## src/rtl/load_write_packer.sv

```systemverilog
// Packs narrow loader beats into DATA_WIDTH words and issues them as
// sequential-address writes on the arbiter's load port; pulses done at the end.
module load_write_packer #(
    parameter int unsigned ROW_PARA   = 4,
    parameter int unsigned ADDR_WIDTH = 48,
    parameter int unsigned DATA_WIDTH = 256,
    parameter int unsigned IN_WIDTH   = 64,
    parameter int unsigned LEN_WIDTH  = 16
) (
    input  logic                  clk,
    input  logic                  rst_p,
    input  logic                  cmd_valid_i,
    input  logic [ADDR_WIDTH-1:0] cmd_addr_i,
    input  logic [ROW_PARA-1:0]   cmd_bank_en_i,
    input  logic [LEN_WIDTH-1:0]  cmd_len_i,
    output logic                  cmd_ready_o,
    input  logic                  in_valid_i,
    input  logic [IN_WIDTH-1:0]   in_data_i,
    output logic                  in_ready_o,
    output logic                  load_write_valid_o,
    output logic [ROW_PARA-1:0]   load_write_bank_en_o,
    output logic [ADDR_WIDTH-1:0] load_write_addr_o,
    output logic [DATA_WIDTH-1:0] load_write_data_o,
    input  logic                  load_write_ready_i,
    output logic                  done_o
);
    localparam int unsigned RATIO   = DATA_WIDTH / IN_WIDTH;
    localparam int unsigned CNT_W   = $clog2(RATIO);
    localparam int unsigned BEATS_W = LEN_WIDTH + CNT_W;

    typedef enum logic [1:0] {IDLE, RUN, DONE} state_t;

    state_t                r_state, w_next_state;
    logic [ADDR_WIDTH-1:0] r_addr;
    logic [ROW_PARA-1:0]   r_bank_en;
    logic [BEATS_W-1:0]    r_beats_rem;
    logic [LEN_WIDTH-1:0]  r_words_rem;
    logic [CNT_W-1:0]      r_pack_cnt;
    logic [DATA_WIDTH-1:0] r_pack;
    logic                  r_wr_valid;
    logic [ROW_PARA-1:0]   r_wr_bank_en;
    logic [ADDR_WIDTH-1:0] r_wr_addr;
    logic [DATA_WIDTH-1:0] r_wr_data;

    logic                  w_last_slot;
    logic                  w_in_ready;
    logic                  w_beat;
    logic                  w_complete;
    logic                  w_xfer;
    logic [DATA_WIDTH-1:0] w_word;

    // The completing beat may enter only if the output register is free or draining this cycle.
    always_comb begin
        w_last_slot = (r_pack_cnt == CNT_W'(RATIO - 1));
        w_in_ready  = (r_state == RUN) && (r_beats_rem != '0) &&
                      (!w_last_slot || !r_wr_valid || load_write_ready_i);
        w_beat      = in_valid_i && w_in_ready;
        w_complete  = w_beat && w_last_slot;
        w_xfer      = r_wr_valid && load_write_ready_i;
        w_word      = r_pack;
        w_word[(RATIO-1)*IN_WIDTH +: IN_WIDTH] = in_data_i;
    end

    always_ff @(posedge clk) begin
        if (rst_p) r_state <= IDLE;
        else       r_state <= w_next_state;
    end

    always_comb begin
        w_next_state = r_state;
        case (r_state)
            IDLE: if (cmd_valid_i) w_next_state = (cmd_len_i == '0) ? DONE : RUN;
            RUN:  if (w_xfer && r_words_rem == LEN_WIDTH'(1)) w_next_state = DONE;
            DONE: w_next_state = IDLE;
            default: w_next_state = IDLE;
        endcase
    end

    always_comb begin
        cmd_ready_o          = (r_state == IDLE);
        done_o               = (r_state == DONE);
        in_ready_o           = w_in_ready;
        load_write_valid_o   = r_wr_valid;
        load_write_bank_en_o = r_wr_bank_en;
        load_write_addr_o    = r_wr_addr;
        load_write_data_o    = r_wr_data;
    end

    always_ff @(posedge clk) begin
        if (rst_p) begin
            r_addr       <= '0;
            r_bank_en    <= '0;
            r_beats_rem  <= '0;
            r_words_rem  <= '0;
            r_pack_cnt   <= '0;
            r_pack       <= '0;
            r_wr_valid   <= 1'b0;
            r_wr_bank_en <= '0;
            r_wr_addr    <= '0;
            r_wr_data    <= '0;
        end else begin
            if (r_state == IDLE && cmd_valid_i) begin
                r_addr      <= cmd_addr_i;
                r_bank_en   <= cmd_bank_en_i;
                r_beats_rem <= BEATS_W'(cmd_len_i) * BEATS_W'(RATIO);
                r_words_rem <= cmd_len_i;
                r_pack_cnt  <= '0;
            end
            if (w_beat) begin
                r_beats_rem <= r_beats_rem - BEATS_W'(1);
                for (int unsigned k = 0; k < RATIO; k++) begin
                    if (r_pack_cnt == CNT_W'(k)) r_pack[k*IN_WIDTH +: IN_WIDTH] <= in_data_i;
                end
                r_pack_cnt <= w_last_slot ? '0 : r_pack_cnt + CNT_W'(1);
            end
            // A new word loading in the drain cycle keeps valid high.
            if (w_complete) begin
                r_wr_valid   <= 1'b1;
                r_wr_data    <= w_word;
                r_wr_addr    <= r_addr;
                r_wr_bank_en <= r_bank_en;
                r_addr       <= r_addr + ADDR_WIDTH'(1);
            end else if (w_xfer) begin
                r_wr_valid   <= 1'b0;
            end
            if (w_xfer) r_words_rem <= r_words_rem - LEN_WIDTH'(1);
        end
    end
endmodule

```

## config.mk

```make
export PLATFORM = ihp-sg13g2
export DESIGN_NAME = load_write_packer
export DESIGN_NICKNAME = d
export VERILOG_FILES = /design/src/rtl/load_write_packer.sv
export SDC_FILE = /design/constraint.sdc
export NUM_CORES = 1
export LEC_CHECK = 0
export BUFFER_PORTS_ARGS = -buffer_cell sg13g2_buf_4
export CAP_MARGIN = 20
export CELL_PAD_IN_SITES_DETAIL_PLACEMENT = 1
export CELL_PAD_IN_SITES_GLOBAL_PLACEMENT = 2
export CORE_MARGIN = 20
export CORE_UTILIZATION = 34
export DETAILED_ROUTE_END_ITERATION = 8
export GPL_TIMING_DRIVEN = 0
export PLACE_DENSITY = 0.89
export SYNTH_ARGS = -nofsm -noshare
export SYNTH_HDL_FRONTEND = slang
export SYNTH_SLANG_ARGS = --single-unit
```

## constraint.sdc

```tcl
create_clock -name clk -period 1.51 [get_ports clk]
set_clock_uncertainty 0.05 [all_clocks]
set_input_delay 0.0755 -clock clk [delete_from_list [all_inputs] [get_ports clk]]
set_output_delay 0.0755 -clock clk [all_outputs]
set_load 0.005 [all_outputs]
```

==> reports/qor.txt <==
status: finished, violations left
failing checks: hold timing, fanout limit, setup timing
Post-CTS Hold Buffers: 133
unrepaired setup endpoints after global routing: true
Post-Synthesis Cells: 2929
mapped cell area: 49900 um2
Primary FF master, synth: dfrbpq_1
Clock Latency Late Sink: 0.34 ns
Die Height: 423 um
Post-Route WL: 169 mm
number of buffers created by CTS: 91
pin count of the biggest net entering global routing: 17
initial antenna violation count: 1
Mapped Avg Cell Area: 17.0 um2
vias in the first global route: 27000
Worst Setup Start Kind: flop
# IOs: 449
worst path required time: 1.67 ns
pwr/cell area: 483 nW/um2
Final Cell Area: 80000 um2
Nets: 4645
initial DRC count: 1416
fin crit share: 114%
Warnings, synthesis: 1
post-route setup slack: -0.213 ns
Pins Over Slew Limit: 0
final setup fails: 546
diodes inserted: 0
worst-margin pin slew: 0.560 ns
Worst Hold Class: primary input to flop
post-synthesis sequential area ratio: 58.1%
GP Congestion: 0.526
Detail Route Antenna Nets: 0
Setup CP Type: flop to flop
Slew HR: 77.7%
Yosys reg bits: 591
clock-pin slew on the worst setup and hold paths: 0.03 ns
CP endpoint kind: flop
max_cap viols: 0
Sw Pwr: 0.00660 W
wire per inst: 37.5 um
CP dominant cell by count: buf_16
row count: 100
TNS Setup: -69.17 ns
post-synthesis cell type count: 35
Root Driver: buf_16
Arrival @ worst endpoint: 1.88 ns
hold_ws: -0.117 ns
max-fanout violation count: 1
number of vias per cell: 5.67
CTS sink cnt: 591
GRT Overall Usage: 11.6%
iteration count of the initial detailed-routing pass: 4
Final Critical Period: 1.72 ns
clock power share: 37.3%
Worst path max stage delay: 0.19 ns
Fmax: 580 MHz
CP max-delay cell: dfrbpq_2
DRC violations left: 0
core box area: 145000 um2
Final HPWL DP: 123 mm
critical path cell sequence: nand3b_1, buf_2, or3_1, a21oi_2, buf_8, buf_8, buf_16, buf_16, buf_16, buf_16, buf_16, nand2_2, a21oi_1
Power Internal: 0.0320 W
Die X: 423 um
DP Area: 62100 um2
num tapcells: 0
sequential power share: 56.2%
via count: 25600
buffer depth of the longest clock path: 3
Logic pwr share: 6.5%
PortBufs: 446
global-route wire length before repair: 233 mm
maximum vdd drop: 12.7 mV
Lkg Pwr: 4370 nW
htree depth: 4
Starting Density: 34.5%
crit-path max FO: 8
full die area: 179000 um2
grt ovf: 0
Sw Share: 17.1%
CTS tree: done
Fin. Hold Viols: 4
layout cell share with drive strength beyond 1: 38.6%
Area Overhead vs Synth: 60.4%
[cell usage after synthesis, types with 4 or more instances]
library cell	instances	area [um2]
nand2_1	1061	7700
nand3_1	30	272
nor2_1	65	472
nor3_1	29	263
a21oi_1	582	5280
buf_4	74	1070
or2_1	4	36.3
buf_8	64	1510
nand4_1	14	152
a21o_1	15	191
xnor2_1	5	72.6
buf_2	35	318
buf_1	116	842
mux2_1	8	145
nand3b_1	10	127
a221oi_1	18	261
nand2b_1	8	72.6
nor2b_1	12	109
or4_1	5	72.6
and3_1	16	203
o21ai_1	49	445
or3_1	4	50.8
a22oi_1	35	380
and2_1	24	218
nor4_1	16	174
and4_1	8	116
inv_1	17	92.5
dfrbpq_1	591	29000
[cell usage in the layout (no fill, tap or decap), drive strengths merged, types with 15 or more instances in the layout]
cell type / netlist / routed
buf: 290 / 1150
a221oi: 18 / 18
o21ai: 49 / 49
nand3: 30 / 30
dfrbpq: 591 / 591
nor3: 32 / 32
a22oi: 35 / 35
nor4: 19 / 19
dlygate4sd3: 0 / 133
and2: 24 / 24
a21o: 15 / 15
tiehi: 1 / 591
a21oi: 584 / 584
and3: 16 / 16
nor2: 66 / 66
inv: 17 / 18
nand2: 1061 / 1061
[layer usage]
layer   wire [um]  track usage, %  vias to the layer above
Metal5         47               0                        -
Metal4       4710           0.320                        2
Metal3      74000            18.9                      473
Metal2      90600            28.3                    12400
Metal1          -               -                    12800
[worst max-delay path, delay by kind of cell (launching register included)]
| kind | cells | cell delay [ns] |
|---|---|---|
| buffers and inverters | 8 | 0.73 |
| flip-flops | 1 | 0.19 |
| AO/OA/AOI/OAI | 2 | 0.27 |
| AND/OR/NAND/NOR | 3 | 0.35 |
[power groups by stage]
| stage | registers (W) | logic [W] | clock network [W] |
|---|---|---|---|
| final | 0.0217 | 0.00252 | 0.0144 |
| after global placement | 0.0218 | 0.00164 | 0 |
| after floorplan | 0.0218 | 0.000940 | 0 |
| after CTS | 0.0217 | 0.00225 | 0.0144 |
| after global routing | 0.0217 | 0.00272 | 0.0150 |
| after detailed placement | 0.0218 | 0.00177 | 0 |
[final timing paths]
kind                                     from                      to  slack, ns  cells past startpoint
worst max-delay path               r_state[1]  load_write_data_o[105]      -0.21                     13
worst min-delay path            in_data_i[25]  load_write_data_o[217]      -0.12                      3
worst max register to register     r_state[1]  load_write_data_o[105]      -0.21                     13
worst min register to register     r_pack[23]   load_write_data_o[23]       0.24                      2
[sequential cells by signal, summed over array words and instances (netlist names)]
register and cells:
r_pack_cnt 2, r_pack 192, r_bank_en 4, load_write_valid_o 1, load_write_data_o 256, r_beats_rem 18, r_words_rem 16, r_state 2
r_addr 48, load_write_bank_en_o 4, load_write_addr_o 48
[area by class of cell]
class / count / area (um2)
clock inverter: 1 / 5.44
sequential: 591 / 29000
fill: 8953 / 64600
tie: 591 / 4290
buffer: 254 / 5110
timing repair buffer: 932 / 16500
clock buffer: 97 / 4400
multi-input combinational: 2030 / 20600
inverter: 17 / 92.5
[logic make-up (layout without fill, tap and decap cells)]
| logic type | Yosys count | count (layout) | share of synthesized area, % |
|---|---|---|---|
| flops | 591 | 591 | 58.1 |
| mux | 8 | 8 | 0.291 |
| simple gates | 1313 | 1313 | 20.4 |
| buf+inv | 307 | 1301 | 7.79 |
| xor+xnor | 8 | 8 | 0.233 |
| compound gates | 701 | 701 | 13.2 |
| other cells | 1 | 591 | 0.0146 |
[metrics by stage]
stage	setup WS [ns]	util, %	instances	total power [W]	hold slack [ns]
5_1_grt	-0.257	55.3	4513	0.0394	-0.224
4_1_cts	-0.166	52.9	4478	0.0383	-0.205
3_5_place_dp	-1.34	42.9	4168	0.0236	0.199
2_1_floorplan	0.0285	-	3519	0.0227	0.124
6_report	-0.213	55.3	4513	0.0386	-0.117
3_3_place_gp	-0.291	41.9	3965	0.0234	0.198
[timing repair]
action,in CTS,in global routing
pin swaps,265,221
resized for setup,1038,494
setup buffers,91,76
endpoints found under the setup margin,587,583
hold endpoints to repair,343,4
(Power assumes the default switching activity.)
